==> src/rtl/tick_counter_ctrl_pkg.sv <==
// Shared board constants and counter-control types for the tick counter.
package tick_counter_ctrl_pkg;

    localparam int unsigned BOARD_CLK_HZ = 100_000_000;
    localparam int unsigned TICK_1HZ     = 1;
    localparam int unsigned TICK_1KHZ    = 1_000;

    typedef enum logic [1:0] {
        CNT_HOLD = 2'd0,
        CNT_LOAD = 2'd1,
        CNT_STEP = 2'd2
    } cnt_op_e;

    // Load outranks a coincident tick; the tick is then discarded.
    function automatic cnt_op_e cnt_op(input logic load, input logic tick);
        cnt_op_e op;
        op = CNT_HOLD;
        if (load) begin
            op = CNT_LOAD;
        end else if (tick) begin
            op = CNT_STEP;
        end
        return op;
    endfunction

endpackage

==> src/rtl/tick_counter_ctrl_tick_gen.sv <==
// Single-clock divider producing a one-cycle tick enable every CLK_HZ/TICK_HZ cycles.
module tick_gen
    import tick_counter_ctrl_pkg::*;
#(
    parameter int unsigned CLK_HZ  = BOARD_CLK_HZ,
    parameter int unsigned TICK_HZ = TICK_1HZ
) (
    input  logic f_crys,
    input  logic rst_n,
    input  logic en,
    input  logic clr,
    output logic tick
);

    localparam int unsigned DIV   = (TICK_HZ == 0) ? 0 : CLK_HZ / TICK_HZ;
    localparam int unsigned DIV_W = (DIV > 1) ? $clog2(DIV) : 1;
    localparam logic [DIV_W-1:0] DIV_LAST = DIV_W'(DIV - 1);

    generate
        if (TICK_HZ == 0 || (CLK_HZ % TICK_HZ) != 0) begin : g_bad_ratio
            $error("tick_gen: CLK_HZ must be a non-zero multiple of TICK_HZ");
        end
        if (DIV < 2) begin : g_bad_div
            $error("tick_gen: divide ratio must be at least 2");
        end
    endgenerate

    logic [DIV_W-1:0] div_cnt_q;
    logic [DIV_W-1:0] div_cnt_d;
    logic             at_last_c;

    assign at_last_c = (div_cnt_q == DIV_LAST);
    assign tick      = en & at_last_c;

    // clr restarts the period regardless of en; en=0 freezes the phase.
    always_comb begin
        div_cnt_d = div_cnt_q;
        if (clr) begin
            div_cnt_d = '0;
        end else if (en) begin
            if (at_last_c) begin
                div_cnt_d = '0;
            end else begin
                div_cnt_d = div_cnt_q + DIV_W'(1);
            end
        end
    end

    always_ff @(posedge f_crys or negedge rst_n) begin
        if (!rst_n) begin
            div_cnt_q <= '0;
        end else begin
            div_cnt_q <= div_cnt_d;
        end
    end

endmodule

==> src/rtl/tick_counter_ctrl.sv <==
// Modulo-N up/down tick counter with pause, load, wrap/saturate, terminal count and square wave.
module tick_counter_ctrl
    import tick_counter_ctrl_pkg::*;
#(
    parameter int unsigned CLK_HZ  = BOARD_CLK_HZ,
    parameter int unsigned TICK_HZ = TICK_1HZ,
    parameter int unsigned WIDTH   = 4,
    parameter int unsigned MODULUS = 16
) (
    input  logic             f_crys,
    input  logic             rst_n,
    input  logic             en,
    input  logic             up,
    input  logic             sat,
    input  logic             load,
    input  logic [WIDTH-1:0] load_val,
    output logic [WIDTH-1:0] b,
    output logic             tick,
    output logic             tc,
    output logic             sq
);

    localparam logic [WIDTH-1:0] CNT_MAX = WIDTH'(MODULUS - 1);

    generate
        if (MODULUS < 2) begin : g_bad_mod_lo
            $error("tick_counter_ctrl: MODULUS must be at least 2");
        end
        if (64'(MODULUS) > (64'(1) << WIDTH)) begin : g_bad_mod_hi
            $error("tick_counter_ctrl: MODULUS must not exceed 2**WIDTH");
        end
    endgenerate

    logic             tick_c;
    logic [WIDTH-1:0] b_q;
    logic [WIDTH-1:0] b_d;
    logic             sq_q;
    logic             sq_d;
    logic             at_top_c;
    logic             at_bot_c;
    cnt_op_e          op_c;

    tick_gen #(
        .CLK_HZ  (CLK_HZ),
        .TICK_HZ (TICK_HZ)
    ) u_tick_gen (
        .f_crys (f_crys),
        .rst_n  (rst_n),
        .en     (en),
        .clr    (load),
        .tick   (tick_c)
    );

    assign at_top_c = (b_q == CNT_MAX);
    assign at_bot_c = (b_q == '0);
    assign op_c     = cnt_op(load, tick_c);

    assign tick = tick_c;
    assign tc   = tick_c & ~load & (up ? at_top_c : at_bot_c);
    assign b    = b_q;
    assign sq   = sq_q;

    // Counter and square-wave next state; out-of-range loads clamp to the top value.
    always_comb begin
        b_d  = b_q;
        sq_d = sq_q;
        unique case (op_c)
            CNT_LOAD: begin
                b_d = (load_val > CNT_MAX) ? CNT_MAX : load_val;
            end
            CNT_STEP: begin
                sq_d = ~sq_q;
                if (up) begin
                    if (!at_top_c) begin
                        b_d = b_q + WIDTH'(1);
                    end else if (!sat) begin
                        b_d = '0;
                    end
                end else begin
                    if (!at_bot_c) begin
                        b_d = b_q - WIDTH'(1);
                    end else if (!sat) begin
                        b_d = CNT_MAX;
                    end
                end
            end
            default: begin
                b_d  = b_q;
                sq_d = sq_q;
            end
        endcase
    end

    always_ff @(posedge f_crys or negedge rst_n) begin
        if (!rst_n) begin
            b_q  <= '0;
            sq_q <= 1'b0;
        end else begin
            b_q  <= b_d;
            sq_q <= sq_d;
        end
    end

endmodule

==> config.mk <==
export PLATFORM = ihp-sg13g2
export DESIGN_NAME = tick_counter_ctrl
export DESIGN_NICKNAME = d
export VERILOG_FILES = /design/src/rtl/tick_counter_ctrl_pkg.sv /design/src/rtl/tick_counter_ctrl_tick_gen.sv /design/src/rtl/tick_counter_ctrl.sv
export SDC_FILE = /design/constraint.sdc
export NUM_CORES = 1
export LEC_CHECK = 0
export ABC_AREA = 1
export BUFFER_PORTS_ARGS = -buffer_cell sg13g2_buf_1
export CAP_MARGIN = 40
export CELL_PAD_IN_SITES_DETAIL_PLACEMENT = 1
export CELL_PAD_IN_SITES_GLOBAL_PLACEMENT = 1
export CORE_ASPECT_RATIO = 0.8
export CORE_UTILIZATION = 49
export DETAILED_ROUTE_END_ITERATION = 6
export GPL_ROUTABILITY_DRIVEN = 1
export PLACE_DENSITY_LB_ADDON = 0.1
export SYNTH_ARGS = -nofsm -noshare
export SYNTH_HDL_FRONTEND = slang
export SYNTH_HIERARCHICAL = 1
export SYNTH_SLANG_ARGS = --single-unit
export TNS_END_PERCENT = 30
==> constraint.sdc <==
create_clock -name f_crys -period 3 [get_ports f_crys]
set_input_delay 0 -clock f_crys [delete_from_list [all_inputs] [get_ports f_crys]]
set_output_delay 0 -clock f_crys [all_outputs]
set_load 0.05 [all_outputs]
After elaboration in Yosys (flattened, before gate mapping)
Index checks and enable logic that the tools add are counted.
{"block": "totals", "regBits": 32, "in_bits": 10, "wordCells": 33}
{"block": "classes", "add_sub_neg": 3, "eq_ne": 6, "mux": 12, "bitwise_logic": 5, "n_reduce_logical": 4}
{"cell": "27-bit two-way mux", "n": 3}
{"cell": "27-bit by 1-bit adder with 27-bit output (second input constant)", "n": 1}
{"cell": "27-bit == test (second input constant)", "n": 1}
{"cell": "4-bit two-way mux", "n": 5}
{"cell": "4-bit inequality test (second input constant)", "n": 2}
{"cell": "4-bit one-hot mux with 2 select lines", "n": 1}
{"cell": "4-bit by 1-bit adder with 4-bit output (second input constant)", "n": 1}
{"cell": "4-bit == test (second input constant)", "n": 1}
{"cell": "4-bit zero test", "n": 1}
{"cell": "2-bit two-way mux", "n": 2}
{"cell": "2-bit nonzero test", "n": 2}
{"cell": "4-bit by 1-bit subtractor with 4-bit output (second input constant)", "n": 1}
{"cell": "1-bit bitwise AND", "n": 3}
{"cell": "3-bit AND reduction", "n": 1}
{"cell": "2-bit by 1-bit == test with 1-bit output (second input constant)", "n": 1}
{"cell": "2-bit == test (second input constant)", "n": 1}
{"cell": "1-bit inverter", "n": 2}
{"cell": "1-bit two-way mux", "n": 1}

Longest topological paths before layout
Gate-level depths: netlist of the first run.
{"block": "logic_depth", "ltp_word": 7, "mapped_depth": 11, "mapped_depth_nobuf": 11}

Hierarchy
The synthesis of the first run kept the hierarchy.
{"mod": "tick_gen", "n_inst": 1, "cells_each": 177, "area_per_inst_um2": 2572.8, "seq_area_each_um2": 1322.7}
{"mod": "tick_counter_ctrl", "n_inst": 1, "cells_each": 59, "area_per_inst_um2": 705.8, "seq_area_each_um2": 244.9}

Worst setup path after synthesis of the first run
OpenSTA, ideal clock, no wires.
{"block": "synth_timing", "path_type": "flip-flop to flip-flop", "start": "reg u_tick_gen.div_cnt_q[12]", "end": "reg b_q[3] (netlist: b[3])", "arrival_ns": 1.457, "required_time_ns": 2.882, "path_slack_ns": 1.425, "path_stages_with_launch": 12, "synth_period_minus_slack_ns": 1.575, "cell_sequence": "dfrbpq_1 > inv_1 > nand4_1 > nor4_1 > nand3_1 > inv_1 > nand2_2 > nor2_2 > nand3_1 > nand2_2 > nand2_1 > nand2_1"}
{"block": "synth_via", "elab_chain_cells": 7, "word_cells_on_any_way": 11, "classes_between": "5 x eq/ne; 3 x mux; 1 x bitwise; 2 x reduce/logical"}
{"item": "from (decl)", "line": "tick_counter_ctrl_tick_gen.sv:28", "source": "logic [DIV_W-1:0] div_cnt_q;"}
{"item": "from (signal assigned)", "line": "tick_counter_ctrl_tick_gen.sv:53", "source": "div_cnt_q <= div_cnt_d;"}
{"item": "27-bit == test (*)", "line": "tick_counter_ctrl_tick_gen.sv:32", "source": "assign at_last_c = (div_cnt_q == DIV_LAST);"}
{"item": "1-bit bitwise AND (*)", "line": "tick_counter_ctrl_tick_gen.sv:33", "source": "assign tick = en & at_last_c;"}
{"item": "named net tick", "line": "tick_counter_ctrl.sv:18", "source": "output logic tick,"}
{"item": "2-bit two-way mux (*)", "line": "tick_counter_ctrl_pkg.sv:20", "source": "end else if (tick) begin"}
{"item": "2-bit two-way mux (*)", "line": "tick_counter_ctrl_pkg.sv:18", "source": "if (load) begin"}
{"item": "2-bit == test / 2-bit by 1-bit == test with 1-bit output (equally long branches)", "line": "tick_counter_ctrl.sv:67", "source": "unique case (op_c)"}
{"item": "4-bit inequality test (no line) / 2-bit nonzero test (equally long branches)"}
{"item": "3-bit AND reduction (no line)"}
{"item": "to (signal assigned)", "line": "tick_counter_ctrl.sv:96", "source": "b_q <= '0;"}
{"item": "to (signal assigned)", "line": "tick_counter_ctrl.sv:99", "source": "b_q <= b_d;"}
{"item": "to (decl)", "line": "tick_counter_ctrl.sv:35", "source": "logic [WIDTH-1:0] b_q;"}
The timed path passes the listed nets; every way through them passes the cells marked *.
A chain may end at the register's enable or synchronous reset.

Final worst setup path of the first run
{"block": "layout_timing", "start": "reg u_tick_gen.div_cnt_q[5]", "end": "out tc"}
{"block": "layout_via", "elab_chain_cells": 4}
{"item": "27-bit == test", "line": "tick_counter_ctrl_tick_gen.sv:32"}
{"item": "1-bit bitwise AND", "line": "tick_counter_ctrl_tick_gen.sv:33"}
{"item": "1-bit bitwise AND (2 in series)", "line": "tick_counter_ctrl.sv:59", "source": "assign tc = tick_c & ~load & (up ? at_top_c : at_bot_c);"}
{"item": "to (decl)", "line": "tick_counter_ctrl.sv:19", "source": "output logic tc,"}
No other way between the ends.

==> metrics.md, run 1 <==
| Metric | Value |
|---|---|
| Netlist area before placement | `3279 sq um` |
| Reg2reg path depth | `10` |
| End of the worst register-to-register path | `b[2]` |
| Measured slew at the worst slew-check pin | `0.2834 ns` |
| Total vias in the final route | `1,586` |
| Sw Ratio | `0.1625` |
| Hold Violations, Final | `0` |
| Number of tap instances | `0` |
| Switching power summed over all nets | `0.1370 mW` |
| # diodes | `0` |
| Vias per std cell | `5.940` |
| Total Routing Usage GR | `0.06580` |
| Fraction of the mapped netlist area in simple logic gates | `0.3686` |
| Flop pwr share | `0.699` |
| Ratio of cells with drive above 1 in the final layout | `0.08240` |
| Run status | `finished, final reports clean` |
| Synthesis warning total | `4` |
| Leading cell types in the layout, fill and taps excluded | `nand2_1 (50), dfrbpq_1 (32), inv_1 (30)` |
| Largest clock skew in the final design | `0.004629 ns` |
| Unrepaired setup endpoints after global routing | `no` |
| Number of synthesized register bits | `32` |
| Die X | `126.5 um` |
| Count of pins over their slew limit | `0` |
| Critical path peak fanout | `8` |
| Initial DRC count | `72` |
| Slew headroom | `0.8870` |
| Register-to-register setup slack | `1.45 ns` |
| Maximum number of pins on one net before global-route repair | `9` |
| Startpoint of the most critical hold path | `load_val[1]` |
| Routed len/inst | `22.09 um` |
| Boundary Pins | `17` |
| TritonCTS clock tree | `built` |
| Antenna viol nets, final | `0` |
| Worst setup slack before clock tree synthesis | `1.476 ns` |
| Count of standard-cell rows | `18` |
| Global placement routability congestion | `0.5173` |
| Total die area | `13,680 sq um` |
| Cell leakage power | `144.6 nW` |
| Data arrival time at the worst-slack endpoint | `1.76 ns` |
| Share of synthesized area occupied by flip-flops and latches | `0.4781` |
| TritonCTS buffer count | `9` |
| First-pass GRT wire length | `10,120 um` |
| Cell area after placement | `3415 sq um` |
| IO buf count | `16` |
| Proportion of synthesized area in mux cells | `0` |
| Data required, critical path | `3.00 ns` |
| XOR/XNOR Fraction of Synth Area | `0.02214` |
| Number of global-route vias before repair | `1,791` |
| Kind of start point of the critical path | `register` |
| Library cells used by synthesis | `26` |
| CTS Root Buffer Type | `buf_4` |
| P&R area growth vs syn | `8.633%` |
| Ratio of total power to cell area | `236.8 nW/um^2` |
| Post-route setup slack | `1.244 ns` |
| Latest clock arrival within the worst-skew pair | `0.22 ns` |
| Max IR drop VDD | `1.075 mV` |
| Pins over their fanout limit | `0` |
| Number of nets in the layout | `279` |
| Detailed-router iteration count before antenna repair | `4` |
| Combinational share of power | `0.056` |
| Final worst hold slack | `0.04708 ns` |
| Final number of setup-violating endpoints | `0` |
| Average instance area after synthesis | `13.89 sq um` |
| Hold crit path type | `input pin to register` |
| Area of the core region | `6173 sq um` |
| Number of buffers on the longest clock path | `2` |
| Final period utilization | `0.5854` |
| Cells after Synth | `236` |
| Leftover overflow at the end of global routing | `0` |
| Category of the worst setup path capture point | `primary output` |
| Starting density of the core | `0.5312` |
| Critical R2R Launch | `u_tick_gen/div_cnt_q[5]` |
| DRC Markers | `0` |
| Hold Crit Endpoint | `b[1]` |
| Number of stages on the worst hold path | `5` |
| CTS sink count | `32` |
| Utilization of the core after routing | `0.5770` |
| Highest achievable clock rate | `0.5694 GHz` |
| Total Neg Setup Slack | `0 ns` |
| Y dimension of the die | `108.2 um` |
| Maximum level of the CTS H-tree | `3` |
| Routed wire length | `5898 um` |
| Category of the critical setup timing path | `register to primary output` |
| HPWL after DPL | `4821 um` |
| Final critical path time including I/O delays and setup | `1.756 ns` |
| Cell internal power dissipation | `0.7061 mW` |
| Initial antenna violation count | `0` |
| Main combinational cell family by area after synthesis | `simple AND/OR/NAND/NOR gates` |
| Commonest non-fill, non-tap cell in the layout | `nand2_1` |
| Number of max-cap violations | `0` |
| Portion of total power attributed to the clock network | `0.245` |
| Total nets after synthesis | `246` |
| Clock-pin slew reported for the worst setup and hold paths after clock tree synthesis | `0.04 ns` |
| Compound-gate portion of the synthesized area | `0.06419` |
| Total non-filler cell area in the finished layout | `3562 sq um` |
cell type report:
cell class / count / area, sq um
sequential: 32 / 1568
inverter: 33 / 188.7
fill: 447 / 2611
multi-input combinational: 169 / 1491
clock buffer: 9 / 130.6
timing repair buffer: 24 / 183.3
per-stage QoR:
step           power, mW  cells
3_5_place_dp      0.6425    257
3_3_place_gp      0.6419    257
4_1_cts           0.8486    267
6_report          0.8433    267
5_1_grt           0.8702    267
2_1_floorplan     0.6236    236
worst max-delay path: stages, from the launching register on:
cell and delay (ns):
dfrbpq_1 0.24, nand3_1 0.15, nor4_1 0.22, nand3_1 0.15, inv_1 0.10, nand2_2 0.07
buf_1 0.15, inv_1 0.09, nand3_1 0.10, nand2_1 0.06, buf_1 0.21
cell families after synthesis:
kind of cell              after synthesis
AOI/OAI and AO/OA                      22
xor gates and xnor gates                5
and+or+nand+nor                       142
DFF                                    32
buffers and inverters                  35
worst max-delay path by stage:
| stage | endpoint | depth (start not counted) | slack, ns | start |
|---|---|---|---|---|
| after floorplan | b[3] | 11 | 1.42 | u_tick_gen/div_cnt_q[12] |
| after global placement | b[2] | 11 | 1.49 | u_tick_gen/div_cnt_q[5] |
| after detailed placement | b[2] | 11 | 1.48 | u_tick_gen/div_cnt_q[5] |
| after CTS | tc | 10 | 1.23 | u_tick_gen/div_cnt_q[5] |
| after global routing | tc | 10 | 1.05 | u_tick_gen/div_cnt_q[5] |
| final | tc | 10 | 1.24 | u_tick_gen/div_cnt_q[5] |
cells in the mapped netlist:
master    instances  share of area
or2_1             1         0.0028
nor4_1            2         0.0066
dfrbpq_1         32           0.48
inv_1            30          0.050
a221oi_1          2         0.0089
a21oi_1          10          0.028
nor2_2            3          0.010
nand4_1           3          0.010
nand2_1          50           0.11
nand3_1          24          0.066
buf_1             1         0.0022
o21ai_1          10          0.028
and2_1            1         0.0028
nand2b_1          1         0.0028
inv_4             1         0.0033
buf_8             1         0.0072
and3_1            1         0.0039
nor2b_1           4          0.011
nand2_2           3          0.010
nor3_1           21          0.058
xnor2_1           5          0.022
nor3_2            3          0.015
nand3b_1          1         0.0039
inv_2             2         0.0044
nor2b_2           1         0.0039
nor2_1           23          0.051
flip-flops by register name (all words and copies together), names as in the netlist:
register / count
sq: 1
b: 4
u_tick_gen/div_cnt_q: 27
power groups by stage:
stage	combinational [mW]	clock [mW]	sequential, mW
final	0.0473	0.207	0.589
after floorplan	0.0217	0	0.602
after CTS	0.0480	0.211	0.589
after detailed placement	0.0470	0	0.595
after global placement	0.0465	0	0.595
after global routing	0.0530	0.228	0.590
layer usage:
layer | vias to the layer above | wire length [um] | global-route usage
Metal5 | - | 0 | 0
Metal3 | 11 | 3002 | 0.1177
Metal1 | 859 | - | -
Metal4 | 0 | 34 | 0
Metal2 | 716 | 2861 | 0.1480
repair_timing:
item | 4_1_cts | 5_1_grt
gates resized for setup | 0 | 0
setup buffers | 0 | 0
hold endpoints to repair | 1 | 0
hold buffers | 1 | 0
Note: power is estimated with default switching activity, not from simulation.
==> run 2: changes to the inputs <==
--- a/config.mk
+++ b/config.mk
@@ -11,7 +11,7 @@
 export CELL_PAD_IN_SITES_DETAIL_PLACEMENT = 1
 export CELL_PAD_IN_SITES_GLOBAL_PLACEMENT = 1
 export CORE_ASPECT_RATIO = 0.8
-export CORE_UTILIZATION = 49
+export CORE_UTILIZATION = 41
 export DETAILED_ROUTE_END_ITERATION = 6
 export GPL_ROUTABILITY_DRIVEN = 1
 export PLACE_DENSITY_LB_ADDON = 0.1
==> constraint.sdc (replaced) <==
create_clock -name f_crys -period 1.5 [get_ports f_crys]
set_input_delay 0 -clock f_crys [delete_from_list [all_inputs] [get_ports f_crys]]
set_output_delay 0 -clock f_crys [all_outputs]
set_load 0.05 [all_outputs]
==> run 2 against run 1 <==
Combinational power up 110%. Via count up 12%. Clock skew up 0.0039 ns. Clock-buffer cell count unchanged.
==> metrics.md, run 2 (synthesis gave the netlist of run 1 again) <==
| Metric | Value |
|---|---|
| Length of routed Metal3 wiring | `2910 um` |
| DR WL Metal4 | `174 um` |
| # diodes | `0` |
| Routed wire length | `6859 um` |
| Detailed-router iteration count before antenna repair | `4` |
| Clock-pin slew reported for the worst setup and hold paths after clock tree synthesis | `0.04 ns` |
| CTS sink count | `32` |
| P&R area growth vs syn | `21.42%` |
| Category of the worst setup path capture point | `register` |
| Total vias in the final route | `1,770` |
| Data arrival time at the worst-slack endpoint | `1.59 ns` |
| Y dimension of the die | `115.0 um` |
| Final critical path time including I/O delays and setup | `1.492 ns` |
| Global placement routability congestion | `0.4476` |
| Total Routing Usage GR | `0.06485` |
| Starting density of the core | `0.4365` |
| Vias per std cell | `5.822` |
| Final period utilization | `0.9948` |
| IO buf count | `16` |
| Number of tap instances | `0` |
| Die X | `135.0 um` |
| Count of standard-cell rows | `20` |
| DRC Markers | `0` |
| Cell leakage power | `204.8 nW` |
| Latest clock arrival within the worst-skew pair | `0.22 ns` |
| Sequential cell area | `1584 sq um` |
| Ratio of total power to cell area | `426.7 nW/um^2` |
| Slew headroom | `0.8763` |
| TritonCTS buffer count | `9` |
| Kind of start point of the critical path | `register` |
| Antenna viol nets, final | `0` |
| Count of pins over their slew limit | `0` |
| Hold crit path type | `input pin to register` |
| Maximum number of pins on one net before global-route repair | `9` |
| Maximum level of the CTS H-tree | `3` |
| CTS hold repair buffers | `0` |
| Run status | `finished, final reports clean` |
| Area of the core region | `7512 sq um` |
| Boundary Pins | `17` |
| Max IR drop VDD | `3.428 mV` |
| Initial DRC count | `90` |
| Critical path peak fanout | `3` |
| Ratio of cells with drive above 1 in the final layout | `0.1941` |
| Initial antenna violation count | `0` |
| HPWL after DPL | `4976 um` |
| Number of cells in the finished layout apart from fillers | `304` |
| Number of filler instances in the final layout | `550` |
| Highest achievable clock rate | `0.6702 GHz` |
| Measured slew at the worst slew-check pin | `0.3102 ns` |
| Leading cell types in the layout, fill and taps excluded | `buf_1 (54), nand2_1 (43), nand3_1 (24)` |
| Pins over their fanout limit | `0` |
| CTS Root Buffer Type | `buf_4` |
| Largest reg by FF count | `u_tick_gen/div_cnt_q` |
| Final worst hold slack | `0.03866 ns` |
| Final number of setup-violating endpoints | `0` |
| Data required, critical path | `1.60 ns` |
| Unrepaired setup endpoints after global routing | `yes` |
| Dpl cells | `270` |
| Area of the multi-input gates | `1553 sq um` |
| Number of flip-flops in the largest register | `27` |
| Routed len/inst | `22.56 um` |
| Post-route setup slack | `0.007860 ns` |
| Commonest non-fill, non-tap cell in the layout | `buf_1` |
| First-pass GRT wire length | `10,970 um` |
| Largest clock skew in the final design | `0.008502 ns` |
| Metal2 Wirelength | `3713 um` |
| Top layer reached by signal wires | `Metal5` |
| Leftover overflow at the end of global routing | `0` |
| Hold Violations, Final | `0` |
| Worst setup slack before clock tree synthesis | `-0.01880 ns` |
| Number of nets in the layout | `316` |
| Number of buffers on the longest clock path | `2` |
| Number of global-route vias before repair | `1,797` |
| TritonCTS clock tree | `built` |
| Total die area | `15,520 sq um` |
| Category of the critical setup timing path | `register to register` |
| Number of max-cap violations | `0` |
[run 2: cell types whose count changed in the layout (fill, tap and decap cells not counted), sizes merged]
cell	delta
buf	+38
dlygate4sd3	-1
[run 2: worst paths after layout]
| kind | slack (ns) | to | cells past startpoint | from |
|---|---|---|---|---|
| max | 0.008 | u_tick_gen/div_cnt_q[26] | 10 | u_tick_gen/div_cnt_q[2] |
| min | 0.04 | b[2] | 5 | load_val[2] |
| max reg2reg | 0.008 | u_tick_gen/div_cnt_q[26] | 10 | u_tick_gen/div_cnt_q[2] |
| min reg2reg | 0.28 | sq | 1 | sq |
| max in group asynchronous | 1.01 | b[2] | 3 | rst_n |
| min in group asynchronous | 0.10 | u_tick_gen/div_cnt_q[3] | 1 | rst_n |
[run 2: what timing repair did]
item,CTS,global route
setup endpoints to repair,4,16
setup buffers,13,17
pin swaps,6,19
gates resized for setup,13,25
[run 2: final cells by class]
cell class              count  share of cell area
clock buffers               9             0.03282
inverters                  33             0.05606
multi-input cells         169              0.3902
flip-flops and latches     32              0.3979
repair buffers             61              0.1231
[run 2: worst max-delay path: stages, from the launching register on]
cell and delay, ns:
dfrbpq_2 0.20, nand3_1 0.13, nor2_2 0.10, buf_2 0.11
nand3_1 0.12, nor3_2 0.16, nand3_1 0.17, nor3_2 0.17
nand2_2 0.08, nand2b_1 0.05, nor2b_1 0.09
[run 2: stage by stage]
stage | area, sq um | TNS, ns | power [mW] | util
floorplan | 3280 | 0 | 1.247 | -
global placement | 3531 | 0 | 1.288 | 0.4700
detailed placement | 3531 | -0.03796 | 1.289 | 0.4700
CTS | 3799 | 0 | 1.710 | 0.5058
global route | 3981 | -0.9598 | 1.761 | 0.5300
finish | 3981 | 0 | 1.699 | 0.5300
[run 2: power by group]
part           internal (mW)  switching [mW]  total [mW]
sequential              1.17          0.0135        1.18
clock                  0.219           0.200       0.420
combinational         0.0290          0.0697      0.0988
total                   1.41           0.284        1.70
[run 2: layer usage]
metal,vias to the layer above,GRT usage
Metal4,4,0.002813
Metal2,799,0.1631
Metal1,935,-
Metal3,32,0.1017
Metal5,-,0
==> run 3: changes to the inputs <==
--- a/config.mk
+++ b/config.mk
@@ -8,13 +8,12 @@
 export ABC_AREA = 1
 export BUFFER_PORTS_ARGS = -buffer_cell sg13g2_buf_1
 export CAP_MARGIN = 40
-export CELL_PAD_IN_SITES_DETAIL_PLACEMENT = 1
-export CELL_PAD_IN_SITES_GLOBAL_PLACEMENT = 1
 export CORE_ASPECT_RATIO = 0.8
-export CORE_UTILIZATION = 41
+export CORE_MARGIN = 18
+export CORE_UTILIZATION = 53
 export DETAILED_ROUTE_END_ITERATION = 6
 export GPL_ROUTABILITY_DRIVEN = 1
-export PLACE_DENSITY_LB_ADDON = 0.1
+export PLACE_DENSITY = 0.77
 export SYNTH_ARGS = -nofsm -noshare
 export SYNTH_HDL_FRONTEND = slang
 export SYNTH_HIERARCHICAL = 1
==> run 3 against run 2 <==
Sequential cell count unchanged. Clock-buffer cell count unchanged. First-iteration DRC count up 6.7%. Global-route usage about the same. Non-clock buffer count down 10. Clock skew down 0.0018 ns. Hold slack worse by 0.0024 ns. Final cell count down 3.3%. Largest power group unchanged. Wire length down 13%. Critical path depth up 1.
==> metrics.md, run 3 (synthesis gave the netlist of run 1 again) <==
| Metric | Value |
|---|---|
| Run status | `finished, final reports clean` |
| DRC Markers | `0` |
| IO buf count | `16` |
| # diodes | `0` |
| Hold Violations, Final | `0` |
| Hold crit path type | `input pin to register` |
| CTS hold repair buffers | `0` |
| Number of cells in the finished layout apart from fillers | `294` |
| Total vias in the final route | `1,766` |
| Flop pwr share | `0.701` |
| Crit-path slowest cell | `dfrbpq_1` |
| Final worst hold slack | `0.03623 ns` |
| Routed len/inst | `20.39 um` |
| Largest clock skew in the final design | `0.006665 ns` |
| Final critical path time including I/O delays and setup | `1.457 ns` |
| Critical R2R Launch | `u_tick_gen/div_cnt_q[13]` |
| Initial DRC count | `96` |
| Largest reg by FF count | `u_tick_gen/div_cnt_q` |
| Total die area | `13,180 sq um` |
| Count of standard-cell rows | `18` |
| Sw Ratio | `0.1591` |
| Max IR drop VDD | `2.919 mV` |
| Initial antenna violation count | `0` |
| Area of the core region | `5944 sq um` |
| Y dimension of the die | `106.4 um` |
| Final number of setup-violating endpoints | `0` |
| Die X | `123.9 um` |
| Data required, critical path | `1.50 ns` |
| Total Routing Usage GR | `0.06533` |
| CTS Root Buffer Type | `buf_4` |
| Latest clock arrival within the worst-skew pair | `0.22 ns` |
| Global Route Metal4 Usage | `0.0003754` |
| Metal2 Wirelength | `2960 um` |
| Category of the worst setup path capture point | `primary output` |
| Cell internal power dissipation | `1.414 mW` |
| Busiest layer in global routing | `Metal2` |
| Power, Total | `1.682 mW` |
| Dpl cells | `271` |
| Pins over their fanout limit | `0` |
| Number of buffers on the longest clock path | `2` |
| Final period utilization | `0.9714` |
| Measured slew at the worst slew-check pin | `0.2301 ns` |
| Kind of start point of the critical path | `register` |
| Utilization of the core after routing | `0.6532` |
| Total Neg Setup Slack | `0 ns` |
| Global placement routability congestion | `0.4871` |
| Number of max-cap violations | `0` |
| First-pass GRT wire length | `9669 um` |
| Detailed-router iteration count before antenna repair | `4` |
| Leftover overflow at the end of global routing | `0` |
| Boundary Pins | `17` |
| Maximum number of pins on one net before global-route repair | `9` |
| Length of routed Metal3 wiring | `2785 um` |
| Slew headroom | `0.9082` |
| Portion of total power attributed to the clock network | `0.242` |
| Metal2 Usage GRT | `0.1543` |
| HPWL after DPL | `4431 um` |
| Commonest non-fill, non-tap cell in the layout | `buf_1` |
| Switching power summed over all nets | `0.2676 mW` |
| Category of the critical setup timing path | `register to primary output` |
| P&R area growth vs syn | `18.43%` |
| Crit-path cells | `nand2_1 -> nor4_2 -> and2_1 -> nand3_1 -> inv_2 -> nand2_2 -> buf_8 -> inv_8 -> nand3_1 -> nand2_2 -> buf_8` |
| Data arrival time at the worst-slack endpoint | `1.46 ns` |
| Ratio of total power to cell area | `433.1 nW/um^2` |
| Number of global-route vias before repair | `1,769` |
| Number of tap instances | `0` |
| Count of pins over their slew limit | `0` |
| Vias per std cell | `6.007` |
| Routed wire length | `5994 um` |
| Maximum level of the CTS H-tree | `3` |
| Highest achievable clock rate | `0.6863 GHz` |
| Critical path peak fanout | `7` |
| Leading cell types in the layout, fill and taps excluded | `buf_1 (47), nand2_1 (45), dfrbpq_1 (27)` |
| CP Launch Point | `u_tick_gen/div_cnt_q[13]` |
| Combinational share of power | `0.057` |
| Antenna viol nets, final | `0` |
| Startpoint of the most critical hold path | `load_val[2]` |
| Clock-pin slew reported for the worst setup and hold paths after clock tree synthesis | `0.04 ns` |
| Unrepaired setup endpoints after global routing | `yes` |
| TritonCTS clock tree | `built` |
| Delay of the slowest critical-path stage | `0.20 ns` |
| GR Layer Usage Metal3 | `0.1127` |
| Number of flip-flops in the largest register | `27` |
| DR WL Metal4 | `248 um` |
| TritonCTS buffer count | `9` |
| CTS sink count | `32` |
| Cell leakage power | `144.2 nW` |
| Ratio of cells with drive above 1 in the final layout | `0.1599` |
| Starting density of the core | `0.5516` |
| Number of nets in the layout | `306` |
run 3: metrics by stage:
stage	cell area, sq um	setup slack (ns)
after floorplan	3280	0.01244
after CTS	3709	0.004022
after detailed placement	3549	0.1003
after global placement	3549	0.06799
final	3883	0.04287
after global routing	3883	-0.08356
run 3: per-layer routing:
| layer | vias up | share of wire |
|---|---|---|
| Metal1 | 914 | - |
| Metal3 | 51 | 0.46 |
| Metal4 | 0 | 0.041 |
| Metal5 | - | 0 |
| Metal2 | 801 | 0.49 |
run 3: what timing repair did:
| action | CTS | global route |
|---|---|---|
| cloned | 0 | 0 |
| gates resized for setup | 2 | 23 |
| setup buffers | 2 | 13 |
| setup endpoints to repair | 1 | 14 |
| pin swaps | 1 | 10 |
run 3: final cells by class:
cell class | count | area (sq um)
Sequential cell | 32 | 1577
Inverter | 33 | 214.1
Multi-Input combinational cell | 169 | 1550
Clock buffer | 9 | 130.6
Fill cell | 316 | 2061
Timing Repair Buffer | 51 | 411.9
run 3: worst paths after layout:
check	cells past startpoint	to	slack [ns]
worst max-delay path	11	tc	0.04
worst min-delay path	5	b[2]	0.04
worst max register to register	13	b[1]	0.06
worst min register to register	2	u_tick_gen/div_cnt_q[14]	0.29
max in group asynchronous	3	u_tick_gen/div_cnt_q[1]	0.97
min in group asynchronous	1	u_tick_gen/div_cnt_q[26]	0.08
run 3: power groups by stage:
| stage | clock network [mW] | registers, mW | logic [mW] |
|---|---|---|---|
| floorplan | 0 | 1.20 | 0.0435 |
| global placement | 0 | 1.19 | 0.0947 |
| global route | 0.450 | 1.18 | 0.107 |
| finish | 0.407 | 1.18 | 0.0965 |
| detailed placement | 0 | 1.19 | 0.0957 |
| CTS | 0.414 | 1.18 | 0.0962 |
run 3: critical path: cells and delay by family, from the launching register on:
kind | cells | cell delay, ns
buffers and inverters | 4 | 0.27
and+or+nand+nor | 7 | 0.77
DFF | 1 | 0.20
